===== src/rtl/mem_wb_stage.sv =====
// MEM/WB pipeline register: load byte-lane extraction, write-back source select,
// register-file write port and retired-instruction counter.
module mem_wb_stage #(
    parameter int XLEN = 32
) (
    input  logic            clk,
    input  logic            rst,
    input  logic            mem_valid,
    input  logic            mem_reg_write,
    input  logic [4:0]      mem_rd,
    input  logic [1:0]      mem_wb_sel,
    input  logic [2:0]      mem_funct3,
    input  logic [1:0]      mem_addr_lo,
    input  logic [XLEN-1:0] mem_alu_result,
    input  logic [XLEN-1:0] mem_load_data,
    input  logic [XLEN-1:0] mem_pc_plus4,
    input  logic            stall,
    input  logic            flush,
    output logic            wb_valid,
    output logic            wb_we,
    output logic [4:0]      wb_rd,
    output logic [XLEN-1:0] wb_wd,
    output logic [63:0]     instret
);

    logic [7:0]      ld_b;
    logic [15:0]     ld_h;
    logic [XLEN-1:0] ld_ext;
    logic [XLEN-1:0] wd_next;
    logic            we_next;
    logic            retire;
    logic [63:0]     instret_q;

    // Halfword lane ignores addr_lo[0]; misalignment is handled upstream.
    always_comb begin
        ld_b = mem_load_data[{mem_addr_lo, 3'b000} +: 8];
        ld_h = mem_load_data[{mem_addr_lo[1], 4'b0000} +: 16];
        case (mem_funct3)
            3'b000:  ld_ext = {{(XLEN-8){ld_b[7]}}, ld_b};
            3'b001:  ld_ext = {{(XLEN-16){ld_h[15]}}, ld_h};
            3'b100:  ld_ext = {{(XLEN-8){1'b0}}, ld_b};
            3'b101:  ld_ext = {{(XLEN-16){1'b0}}, ld_h};
            default: ld_ext = mem_load_data;
        endcase
    end

    always_comb begin
        case (mem_wb_sel)
            2'b01:   wd_next = ld_ext;
            2'b10:   wd_next = mem_pc_plus4;
            default: wd_next = mem_alu_result;
        endcase
    end

    // x0 writes are suppressed here so the register file never sees them.
    assign we_next = mem_valid & mem_reg_write & (mem_rd != 5'd0);
    assign retire  = ~flush & ~stall & mem_valid;

    always_ff @(posedge clk or posedge rst) begin
        if (rst) begin
            wb_valid <= 1'b0;
            wb_we    <= 1'b0;
            wb_rd    <= 5'd0;
            wb_wd    <= '0;
        end else if (flush) begin
            wb_valid <= 1'b0;
            wb_we    <= 1'b0;
            wb_rd    <= 5'd0;
            wb_wd    <= '0;
        end else if (!stall) begin
            wb_valid <= mem_valid;
            wb_we    <= we_next;
            wb_rd    <= mem_rd;
            wb_wd    <= wd_next;
        end
    end

    always_ff @(posedge clk or posedge rst) begin
        if (rst)
            instret_q <= 64'd0;
        else if (retire)
            instret_q <= instret_q + 64'd1;
    end

    assign instret = instret_q;

endmodule


===== config.mk =====
export PLATFORM = asap7
export DESIGN_NAME = mem_wb_stage
export DESIGN_NICKNAME = d
export VERILOG_FILES = /design/src/rtl/mem_wb_stage.sv
export SDC_FILE = /design/constraint.sdc
export NUM_CORES = 1
export LEC_CHECK = 0
export BUFFER_PORTS_ARGS = -buffer_cell BUFx2_ASAP7_75t_R
export CORE_AREA = 1 1 17.6 17.8
export CORNER = TC
export DETAILED_ROUTE_END_ITERATION = 10
export DIE_AREA = 0 0 18.6 18.8
export HOLD_SLACK_MARGIN = 10.0
export PLACE_DENSITY = 0.57
export SYNTH_ARGS = -nofsm -noshare
export SYNTH_HDL_FRONTEND = slang
export SYNTH_SLANG_ARGS = --single-unit
export TNS_END_PERCENT = 50

===== constraint.sdc =====
# times in ps, capacitances in fF
create_clock -name clk -period 760 [get_ports clk]
set_clock_uncertainty 20 [all_clocks]
set_input_delay 152 -clock clk [delete_from_list [all_inputs] [get_ports clk]]
set_output_delay 152 -clock clk [all_outputs]
set_load 0.5 [all_outputs]

# Yosys cells after proc, flatten, opt, wreduce, memory -nomap -nowiden
# Index checks and enable logic that the tools add are counted.
[classes]
n_lt_le_gt_ge = 0
n_eq_ne = 6
n_mux = 10
n_mul = 0
add_sub_neg = 1
n_div = 0
n_reduce_logical = 2
shifts = 2
bitwise_logic = 6
[op_table]
columns = ["cell", "count"]
rows = [
  ["$pmux W32 S4", 1],
  ["$add A64 B1 Y64 const B", 1],
  ["$mux W32", 2],
  ["$pmux W32 S2", 1],
  ["$shiftx A32 B6 Y16", 1],
  ["$shiftx A32 B6 Y8", 1],
  ["$mux W5", 2],
  ["$eq A3 B3 Y1 const B", 2],
  ["$reduce_bool A5 Y1", 1],
  ["$and A1 B1 Y1", 4],
  ["$mux W1", 4],
  ["$eq A3 B1 Y1 const B", 1],
  ["$logic_not A3 Y1", 1],
  ["$eq A2 B1 Y1 const B", 1],
  ["$eq A2 B2 Y1 const B", 1],
  ["$ne A2 B1 Y1 const B", 1],
  ["$not A1 Y1", 2],
]
[word_totals]
rom_bits = 0
latchBits = 0
word_cells = 32
output_inout_bits = 103
ram_bits = 0
regBits = 103
memories = 0

# Depth between registers and ports, before layout
# Gate-level depths: netlist (run 1).
[logic_depth]
ltp_word = 5
depth_mapped = 7
mapped_depth_nobuf = 5

# Worst setup path after synthesis (run 1)
# Ideal clock, no wire load.
[synth_path]
kind = "input to register"
from = "in flush"
to = "reg instret_q[42] (netlist: instret[42])"
required_time_ps = 721.2
path_slack_ps = 337.5
setup_time_ps = 18.8
n_path_buf = 2
path_stages = 7
t_arrival_ps = 383.7
path_cell_list = "BUFx6f OR2x2 OR4x1 OR4x1 BUFx3 OR4x1 XNOR2x2"
[synth_between]
elab_chain_len = 3
[synth_lines]
columns = ["item", "line", "rtl"]
rows = [
  ["start: declaration", "18", "input logic flush,"],
  ["$not A1 Y1", "57", "assign retire = ~flush & ~stall & mem_valid;"],
  ["$and A1 B1 Y1 (2 in series)", "57", ""],
  ["end signal: assignment", "82", "instret_q <= instret_q + 64'd1;"],
  ["end: declaration", "32", "logic [63:0] instret_q;"],
]
# No other way between the ends.
# A chain may end at the register's enable or synchronous reset.

# Final worst setup path (run 1)
[layout_path]
from = "in flush"
to = "reg instret_q[56] (netlist: instret[56])"
# Same word-level chain as after synthesis.

==> results of run 1 <==
logic make-up (layout without fill, tap and decap cells):
kind of cell,count (synthesis),in the layout,share of synthesized area [%]
AO/OA/AOI/OAI,212,212,25.3
XOR/XNOR,58,58,9.31
buffers and inverters,175,366,9.04
flip-flops,103,103,38.8
other,1,103,0.0435
AND/OR/NAND/NOR,186,186,17.5
layout make-up:
class	instances	area [µm²]	area share, %
clock buffer	12	1.37	1.11
inverter	131	5.77	4.68
timing repair buffer	219	16.0	13.0
tap	122	3.56	2.88
tie	103	4.51	3.65
multi-input combinational	456	52.4	42.4
clock inverter	4	0.831	0.673
sequential	103	39.0	31.6
routing by layer:
layer  global-route usage (%)  vias to the layer above  part of all wire (%)
M2                       20.4                     4495                    39
M7                          0                        -                     0
M5                       3.52                        4                   5.5
M6                          0                        0                     0
M4                       3.55                      140                   9.4
M1                          -                     3022                     -
M3                       17.5                      430                    46
where the power goes:
part	switching, mW	internal (mW)	leakage (nW)	total (mW)
Clock	0.0598	0.0362	2.20	0.0960
Sequential	0.00969	0.125	16.5	0.135
Combinational	0.0490	0.0506	64.2	0.0996
Total	0.118	0.212	82.9	0.330
layout by cell type (no fill, tap or decap):
cell	netlist	layout
AO221x1_ASAP7_75t_R	32	32
OA211x2_ASAP7_75t_R	1	1
TIEHIx1_ASAP7_75t_R	1	103
AO21x1_ASAP7_75t_R	78	78
AND3x1_ASAP7_75t_R	4	4
NOR2x1_ASAP7_75t_R	11	11
BUFx3_ASAP7_75t_R	5	3
INVx3_ASAP7_75t_R	0	2
AO31x2_ASAP7_75t_R	1	1
OA21x2_ASAP7_75t_R	20	20
CKINVDCx5p33_ASAP7_75t_R	0	2
AO211x2_ASAP7_75t_R	2	2
AOI211x1_ASAP7_75t_R	18	18
OR5x1_ASAP7_75t_R	12	12
OR3x1_ASAP7_75t_R	34	34
INVx1_ASAP7_75t_R	131	129
BUFx4_ASAP7_75t_R	0	9
AO22x1_ASAP7_75t_R	31	31
AOI21x1_ASAP7_75t_R	1	1
OAI21x1_ASAP7_75t_R	3	3
OR2x2_ASAP7_75t_R	10	10
XNOR2x2_ASAP7_75t_R	54	54
INVx6_ASAP7_75t_R	0	1
DFFASRHQNx1_ASAP7_75t_R	103	103
NAND2x1_ASAP7_75t_R	12	12
XNOR2x1_ASAP7_75t_R	4	4
BUFx2_ASAP7_75t_R	38	217
OR4x1_ASAP7_75t_R	41	41
AO32x1_ASAP7_75t_R	9	9
NOR3x1_ASAP7_75t_R	5	5
BUFx10_ASAP7_75t_R	0	1
AOI22x1_ASAP7_75t_R	16	16
INVx2_ASAP7_75t_R	0	1
AND2x2_ASAP7_75t_R	57	57
BUFx8_ASAP7_75t_R	0	1
state kept, by name (all words and copies together) (netlist names):
signal,cells
instret,64
wb_rd,5
wb_valid,1
wb_wd,32
wb_we,1
per-stage QoR:
stage	utilization [%]	setup WS, ps	power, mW	std cells	hold slack, ps
final	45.4	263	0.330	1150	46.7
after global routing	45.4	254	0.343	1150	52.5
after CTS	45.4	263	0.333	1150	47.1
after detailed placement	44.6	189	0.239	1134	48.5
after global placement	44.6	190	0.239	1134	47.9
after floorplan	-	314	0.205	837	47.2
worst max-delay path, delay by kind of cell:
| family | cells | cell delay [ps] |
|---|---|---|
| AND/OR/NAND/NOR | 4 | 293 |
| buffers and inverters | 1 | 44 |
| XOR/XNOR | 1 | 32 |
synthesized netlist by cell type (9+ instances only):
library cell,number,area share [%]
NAND2x1_ASAP7_75t_R,12,1.0
XNOR2x2_ASAP7_75t_R,54,8.6
AO21x1_ASAP7_75t_R,78,6.8
INVx1_ASAP7_75t_R,131,5.7
OA21x2_ASAP7_75t_R,20,2.0
BUFx2_ASAP7_75t_R,38,2.8
OR5x1_ASAP7_75t_R,12,1.4
AOI22x1_ASAP7_75t_R,16,2.3
NOR2x1_ASAP7_75t_R,11,0.96
OR2x2_ASAP7_75t_R,10,0.87
AND2x2_ASAP7_75t_R,57,5.0
AOI211x1_ASAP7_75t_R,18,3.1
DFFASRHQNx1_ASAP7_75t_R,103,39
AO22x1_ASAP7_75t_R,31,4.0
OR3x1_ASAP7_75t_R,34,3.0
AO221x1_ASAP7_75t_R,32,4.6
OR4x1_ASAP7_75t_R,41,4.2
AO32x1_ASAP7_75t_R,9,1.0
worst min-delay path by stage:
stage               slack (ps)  endpoint  startpoint
global route                53  wb_wd[3]    wb_wd[3]
floorplan                   47     wb_we       wb_we
global placement            48     wb_we       wb_we
detailed placement          49     wb_we       wb_we
CTS                         47     wb_we       wb_we
finish                      47     wb_we       wb_we
==> metrics, run 1 <==
result of the run completed; beginning of the worst register-to-register path instret[1]; crit end category flop; Core Rows 61; endpoint arrival time on the critical path 529 ps; Ports 217; clock sink count 103; DP Wirelength 2060 µm; total routed wire length on the M2 layer 1040 µm; maximum count of clock buffers along a single path 2; maximum fanout along the worst path 20; first element of the critical path flush; async set-reset flop share out of synthesis 100%; unrepaired setup endpoints after global routing false; first-pass detailed-route iteration total 4; total of cells resized after clock tree synthesis 0; Die X-Extent 18.6 µm; number of buffers created by CTS 9; Starting Density 36.9%; dpl cell area 121 µm²; number of distinct library cells after synthesis 29; Required @ worst endpoint 792 ps; element type at the critical path start input port; power density over the cells 2680 nW/µm²; Leakage Power 82.9 nW; TritonCTS clock tree built; Worst slew margin 35.9%; setup-violating endpoint count in the final report 0; filler instances 1556; maximum vdd ir drop 1.61 mV; sequential fraction of the synthesis area 38.8%; area added between synthesis and finish 22.8%; share of the clock period used by the worst path 65.4%; number of violations of the max-capacitance limit 0; per-instance average area after synthesis 0.137 µm²; R2R depth 5; total track usage 9.10%; final weighted congestion in routability-driven placement 0.549; Post-Route WL 2660 µm; vias post-DR 8091; Core Box Area 272 µm²; synthesis warning total 1; clock tree root driver cell BUFx4_ASAP7_75t_R; fin. max-slew vios 0; worst setup path endpoint instret[56]; Clock Pin Slew Worst Setup and Hold Paths 32 ps; number of synthesized register bits 103; die outline height 18.8 µm; maximum clock frequency 2010 MHz; antenna fix cells 0; Fin. Hold Viols 0; routed via count divided by cell count 7.04; global-route wire length before repair 3980 µm; routed len/inst 2.31 µm; Worst path slowest cell OR4x1_ASAP7_75t_R; via count of the first global-routing pass 7578; CTS Hold Buffers Added 0; setup slack on the worst flop-to-flop path 322 ps; overflow left after global routing 0; Critical R2R Capture instret[56]; worst setup path class in2reg; Final nets 1137; overall die area 350 µm²; quantity of I/O buffers inserted on ports 216; first-iteration detailed-routing DRC count 203; H-tree levels 3; DRC Markers 0; ratio of cells with drive above 1 in the final layout 37.2%; routed length on M3 1220 µm; area of the mapped netlist 101 µm²; largest net degree at the start of global routing 60; Post-Layout Inst Area 123 µm²; Post CTS Setup Buffer Count 0; Antenna Violating Nets Remaining 0; cell type with the highest occurrence count on the critical path OR4x1_ASAP7_75t_R; Sum Neg Setup Slack 0 ps; Mapped Cells 735; shortest clock period the worst path allows after layout 497 ps; Slew @ Worst Pin 205 ps; clock latency at the later pin of the worst-skew pair 70 ps; ordered list of cells on the worst path BUFx2, OR2x2, OR4x1, OR4x1, OR4x1, XNOR2x2; most used flip-flop cell after synthesis DFFASRHQNx1_ASAP7_75t_R; sum of M4 wire segment lengths after detailed routing 251 µm; count of cells along the worst hold path 2; Min-Delay Path Class reg2reg; peak per-stage delay on the critical path 113 ps
Note: power is estimated with default switching activity, not from simulation.
==> run 2: changes to the inputs <==
- clock period: 760 -> 480 ps (I/O delays scaled with it)
==> run 2 against run 1 <==
Design area rose by 1.1%. Critical path depth fell by 1. Clock power rose by 60%. Critical path type is now reg2reg. Largest cell class unchanged. Largest power group unchanged.
==> metrics, run 2 (synthesis results as in run 1) <==
global-route wire length before repair 3970 µm; worst setup path class reg2reg; dpl cell area 122 µm²; Post CTS Setup Buffer Count 0; leading cell types in the layout, fill and taps excluded BUFx2_ASAP7_75t_R, INVx1_ASAP7_75t_R, DFFASRHQNx1_ASAP7_75t_R, TIEHIx1_ASAP7_75t_R, AO21x1_ASAP7_75t_R; clock tree root driver cell BUFx4_ASAP7_75t_R; TritonCTS clock tree built; Seq. cell area 39.0 µm²; maximum fanout along the worst path 20; final weighted congestion in routability-driven placement 0.547; Sum Neg Setup Slack 0 ps; Slew @ Worst Pin 168 ps; die outline height 18.8 µm; Leakage Power 84.7 nW; cell type with the highest occurrence count on the critical path OR4x1_ASAP7_75t_R; buffers plus inverters on the worst setup path 0; fin. max-slew vios 0; Die X-Extent 18.6 µm; filler instances 1490; maximum vdd ir drop 2.20 mV; Core Rows 61; power density over the cells 4220 nW/µm²; Final nets 1148; antenna fix cells 0; routed len/inst 2.29 µm; crit-path leading delay family simple AND/OR/NAND/NOR gates; routed via count divided by cell count 7.01; maximum clock frequency 2510 MHz; via count of the first global-routing pass 7419; largest net degree at the start of global routing 56; ratio of cells with drive above 1 in the final layout 37.8%; number of buffers created by CTS 9; Required @ worst endpoint 515 ps; Fin. Hold Viols 0; crit end category flop; quantity of I/O buffers inserted on ports 216; endpoint arrival time on the critical path 433 ps; Antenna Violating Nets Remaining 0; ordered list of cells on the worst path OR4x1, OR4x1, OR4x1, OR4x1, XNOR2x2; setup-violating endpoint count in the final report 0; Post-Route WL 2650 µm; first-iteration detailed-routing DRC count 224; unrepaired setup endpoints after global routing false; Clock Pin Slew Worst Setup and Hold Paths 33 ps; Worst slew margin 47.4%; Worst path slowest cell OR4x1_ASAP7_75t_R; clock latency at the later pin of the worst-skew pair 70 ps; routed length on M3 1200 µm; overall die area 350 µm²; DRC Markers 0; Post-Layout Inst Area 125 µm²; total of cells resized after clock tree synthesis 0; Starting Density 36.9%; overflow left after global routing 0; clock sink count 103; first-pass detailed-route iteration total 4; max reg flops 64; CTS Hold Buffers Added 0; element type at the critical path start flop; total track usage 9.02%; result of the run completed; Core Box Area 272 µm²; area added between synthesis and finish 24.1%; peak per-stage delay on the critical path 95 ps; total routed wire length on the M2 layer 1020 µm; H-tree levels 3; share of the clock period used by the worst path 83.0%; DP Wirelength 2080 µm; Min-Delay Path Class in2reg; area of combinational cells with multiple inputs 52.4 µm²; leading cell type in the layout, fill and taps excluded BUFx2_ASAP7_75t_R; number of violations of the max-capacitance limit 0; shortest clock period the worst path allows after layout 398 ps; Ports 217; sum of M4 wire segment lengths after detailed routing 280 µm; maximum count of clock buffers along a single path 2; vias post-DR 8143
[run 2: cell type report]
| class | count | area share [%] |
|---|---|---|
| clock buffers | 10 | 0.900 |
| repair buffers | 230 | 13.7 |
| clock inverters | 6 | 1.05 |
| multi-input cells | 456 | 42.0 |
| well taps | 122 | 2.85 |
| flip-flops and latches | 103 | 31.3 |
| inverters | 131 | 4.63 |
| tie cells | 103 | 3.61 |
[run 2: final timing paths]
check                              start  slack, ps          end  cells past startpoint
setup / recovery              instret[6]         82  instret[56]                      5
hold / removal             mem_reg_write         25        wb_we                      2
setup reg to reg              instret[6]         82  instret[56]                      5
hold reg to reg                    wb_we         47        wb_we                      2
max in group asynchronous            rst        295  instret[63]                      3
min in group asynchronous            rst         29     wb_rd[1]                      2
[run 2: stage by stage]
| stage | hold WS [ps] | power [mW] | util (%) | std cells | setup slack [ps] |
|---|---|---|---|---|---|
| after floorplan | 47.2 | 0.325 | - | 837 | 90.2 |
| after global placement | 48.0 | 0.380 | 44.9 | 1145 | 70.3 |
| after detailed placement | 49.2 | 0.381 | 44.9 | 1145 | 69.5 |
| after CTS | 22.1 | 0.532 | 45.8 | 1161 | 79.9 |
| after global routing | 20.8 | 0.548 | 45.8 | 1161 | 69.2 |
| final | 25.2 | 0.527 | 45.8 | 1161 | 81.7 |
[run 2: layer usage]
metal  global-route usage, %  up-vias
M7                         0        -
M6                         0        0
M5                      3.21        2
M4                      3.60      128
M3                      17.1      523
M2                      20.7     4443
M1                         -     3047
[run 2: where the power goes]
part / total (mW) / switching [mW] / internal [mW]
logic: 0.160 / 0.0784 / 0.0817
clock network: 0.154 / 0.101 / 0.0528
registers: 0.213 / 0.0154 / 0.198
total: 0.527 / 0.195 / 0.332
==> run 3: changes to the inputs <==
- ABC_AREA: not set -> 1
- CORE_AREA: 1 1 17.6 17.8 -> 1 1 18.8 19
- DIE_AREA: 0 0 18.6 18.8 -> 0 0 19.8 20
- clock period: 480 -> 390 ps (I/O delays scaled with it)
==> run 3 against run 2 <==
Clock power is 13% higher. Largest power group unchanged. Die area is 13% higher. Fmax rose by 15%.
==> metrics, run 3 <==
Starting Density 36.5%; Seq. cell area 39.0 µm²; most used flip-flop cell after synthesis DFFASRHQNx1_ASAP7_75t_R; largest net degree at the start of global routing 41; fin. max-slew vios 0; Min-Delay Path Class in2reg; crit-path leading delay family simple AND/OR/NAND/NOR gates; TritonCTS clock tree built; R2R depth 8; count of cells along the worst hold path 4; element type at the critical path start flop; synthesis warning total 1; area of the mapped netlist 116 µm²; clock tree root driver cell BUFx4_ASAP7_75t_R; global-route wire length before repair 4490 µm; overall die area 396 µm²; crit end category flop; Fin. Hold Viols 0; area added between synthesis and finish 21.9%; Slew @ Worst Pin 146 ps; combinational family with the most area after synthesis simple AND/OR/NAND/NOR gates; beginning of the worst register-to-register path instret[0]; H-tree levels 3; number of violations of the max-capacitance limit 0; setup-violating endpoint count in the final report 0; async set-reset flop share out of synthesis 100%; maximum count of clock buffers along a single path 2; maximum vdd ir drop 2.02 mV; shortest clock period the worst path allows after layout 346 ps; routed via count divided by cell count 6.20; Ports 217; Sum Neg Setup Slack 0 ps; Core Rows 66; Worst path slowest cell DFFASRHQNx1_ASAP7_75t_R; endpoint arrival time on the critical path 378 ps; first-iteration detailed-routing DRC count 111; Final nets 1344; sum of M4 wire segment lengths after detailed routing 304 µm; total track usage 9.16%; Critical R2R Capture instret[62]; DP Wirelength 2470 µm; maximum fanout along the worst path 5; final weighted congestion in routability-driven placement 0.589; dominant cell by count in the synthesized netlist NAND2x1_ASAP7_75t_R; XOR/XNOR share of the synthesized area 7.63%; buffers plus inverters on the worst setup path 1; Clock Pin Slew Worst Setup and Hold Paths 30 ps; cell accounting for the most synthesized area DFFASRHQNx1_ASAP7_75t_R; DRC Markers 0; ranking of synthesized cells by instance count NAND2x1_ASAP7_75t_R, NOR2x1_ASAP7_75t_R, INVx1_ASAP7_75t_R; Antenna Violating Nets Remaining 0; worst slack at placement 32.6 ps; synthesized-area fraction occupied by adder cells 0%; final setup slack of the worst path 44.2 ps; Die X-Extent 19.8 µm; clock latency at the later pin of the worst-skew pair 70 ps; first-pass detailed-route iteration total 3; cell type with the highest occurrence count on the critical path NOR2x1_ASAP7_75t_R; Worst slew margin 54.4%; max reg flops 64; result of the run completed; unrepaired setup endpoints after global routing false; maximum clock frequency 2890 MHz; antenna fix cells 0; setup slack on the worst flop-to-flop path 44 ps; fraction of post-synthesis cell area in the top cell type by area 33.8%; die outline height 20 µm; routed len/inst 2.15 µm; worst setup path class reg2reg; compound-gate portion of the synthesized area 17.9%; routed length on M3 1440 µm; Worst Min Path Start mem_alu_result[26]; Mapped Cells 902; number of distinct library cells after synthesis 32; via count of the first global-routing pass 8217; share of the clock period used by the worst path 88.7%; number of synthesized register bits 103; vias post-DR 8468; leading cell types in the layout, fill and taps excluded BUFx2_ASAP7_75t_R, NAND2x1_ASAP7_75t_R, NOR2x1_ASAP7_75t_R, INVx1_ASAP7_75t_R; total routed wire length on the M2 layer 1110 µm; ordered list of cells on the worst path NOR2x2, NAND2x2, NOR2x1, NAND3x1, INVx1, NAND2x1, NOR2x1, XOR2x2; worst hold slack 22.8 ps; post-synthesis simple-gate area fraction 32.5%; clock sink count 103; Core Box Area 317 µm²; cells taking the most area after synthesis DFFASRHQNx1_ASAP7_75t_R, NAND2x1_ASAP7_75t_R, NOR2x1_ASAP7_75t_R, XOR2x2_ASAP7_75t_R, OAI21x1_ASAP7_75t_R; ratio of cells with drive above 1 in the final layout 29.8%; number of buffers created by CTS 9; filler instances 1875; power density over the cells 5170 nW/µm²; overflow left after global routing 0; hold endpoint wb_wd[26]; sequential fraction of the synthesis area 33.8%; peak per-stage delay on the critical path 90 ps; Post-Route WL 2940 µm; Leakage Power 101 nW; quantity of I/O buffers inserted on ports 216; per-instance average area after synthesis 0.128 µm²; Required @ worst endpoint 422 ps; total of cells resized after clock tree synthesis 0; area of combinational cells with multiple inputs 67.1 µm²; leading cell type in the layout, fill and taps excluded BUFx2_ASAP7_75t_R
==> run 3: cell count changes after synthesis, sizes merged, moves of 55 or more <==
cell / previous run / this run
AO21: 78 / 12
NAND2: 12 / 157
NOR2: 11 / 153
OAI21: 3 / 60
XNOR2: 58 / 0
XOR2: 0 / 55
==> run 3: worst max path at each step <==
stage | slack, ps | cells after the start | end | start
after floorplan | 18 | 1 | instret[0] | rst
after CTS | 45 | 8 | instret[62] | instret[0]
after detailed placement | 33 | 8 | instret[40] | flush
after global placement | 37 | 8 | instret[40] | flush
final | 44 | 8 | instret[62] | instret[0]
after global routing | 37 | 8 | instret[54] | instret[0]
==> run 3: cell families (layout without fill, tap and decap cells) <==
logic type,Yosys count,count (layout)
DFF,103,103
xor gates and xnor gates,55,55
buffers and inverters,177,407
AOI/OAI and AO/OA,177,177
other,1,103
and+or+nand+nor,389,389
==> run 3: layer usage <==
layer  global-route usage [%]  vias to the layer above  share of wire (%)
M7                          0                        -                  0
M5                       2.09                        0                3.0
M1                          -                     3358                  -
M3                       18.7                      420                 49
M2                       19.5                     4590                 38
M4                       4.38                      100                 10
M6                          0                        0                  0
==> run 3: area by class of cell <==
class / instances / share of cell area (%)
inverters: 151 / 4.82
clock inverters: 2 / 0.124
flip-flops and latches: 103 / 27.7
multi-input cells: 621 / 47.6
repair buffers: 241 / 12.8
clock buffers: 13 / 1.02
tie cells: 103 / 3.20
well taps: 132 / 2.73
==> run 3: worst register-to-register path: cells and delay by family, from the launching register on <==
family                    cells  stage delay (ps)
and+or+nand+nor               6              155
DFF                           1               90
xor gates and xnor gates      1               34
buffers and inverters         1               32
==> run 3: where the power goes <==
part,total [mW],internal [mW],leakage (nW),switching [mW]
clock,0.174,0.0686,1.96,0.105
sequential,0.289,0.254,16.8,0.0342
combinational,0.266,0.113,82.1,0.153
total,0.728,0.436,101,0.292
==> run 3: stage by stage <==
stage	cells	total power, mW	instance area [µm²]	util (%)
2_1_floorplan	1004	0.488	120	-
3_3_place_gp	1344	0.563	139	43.8
3_5_place_dp	1344	0.563	139	43.8
4_1_cts	1365	0.737	141	44.5
5_1_grt	1366	0.760	141	44.5
6_report	1366	0.728	141	44.5
==> run 3: what timing repair did <==
action | 4_1_cts | 5_1_grt
setup buffers | 0 | 0
hold buffers | 6 | 1
hold endpoints to repair | 6 | 4
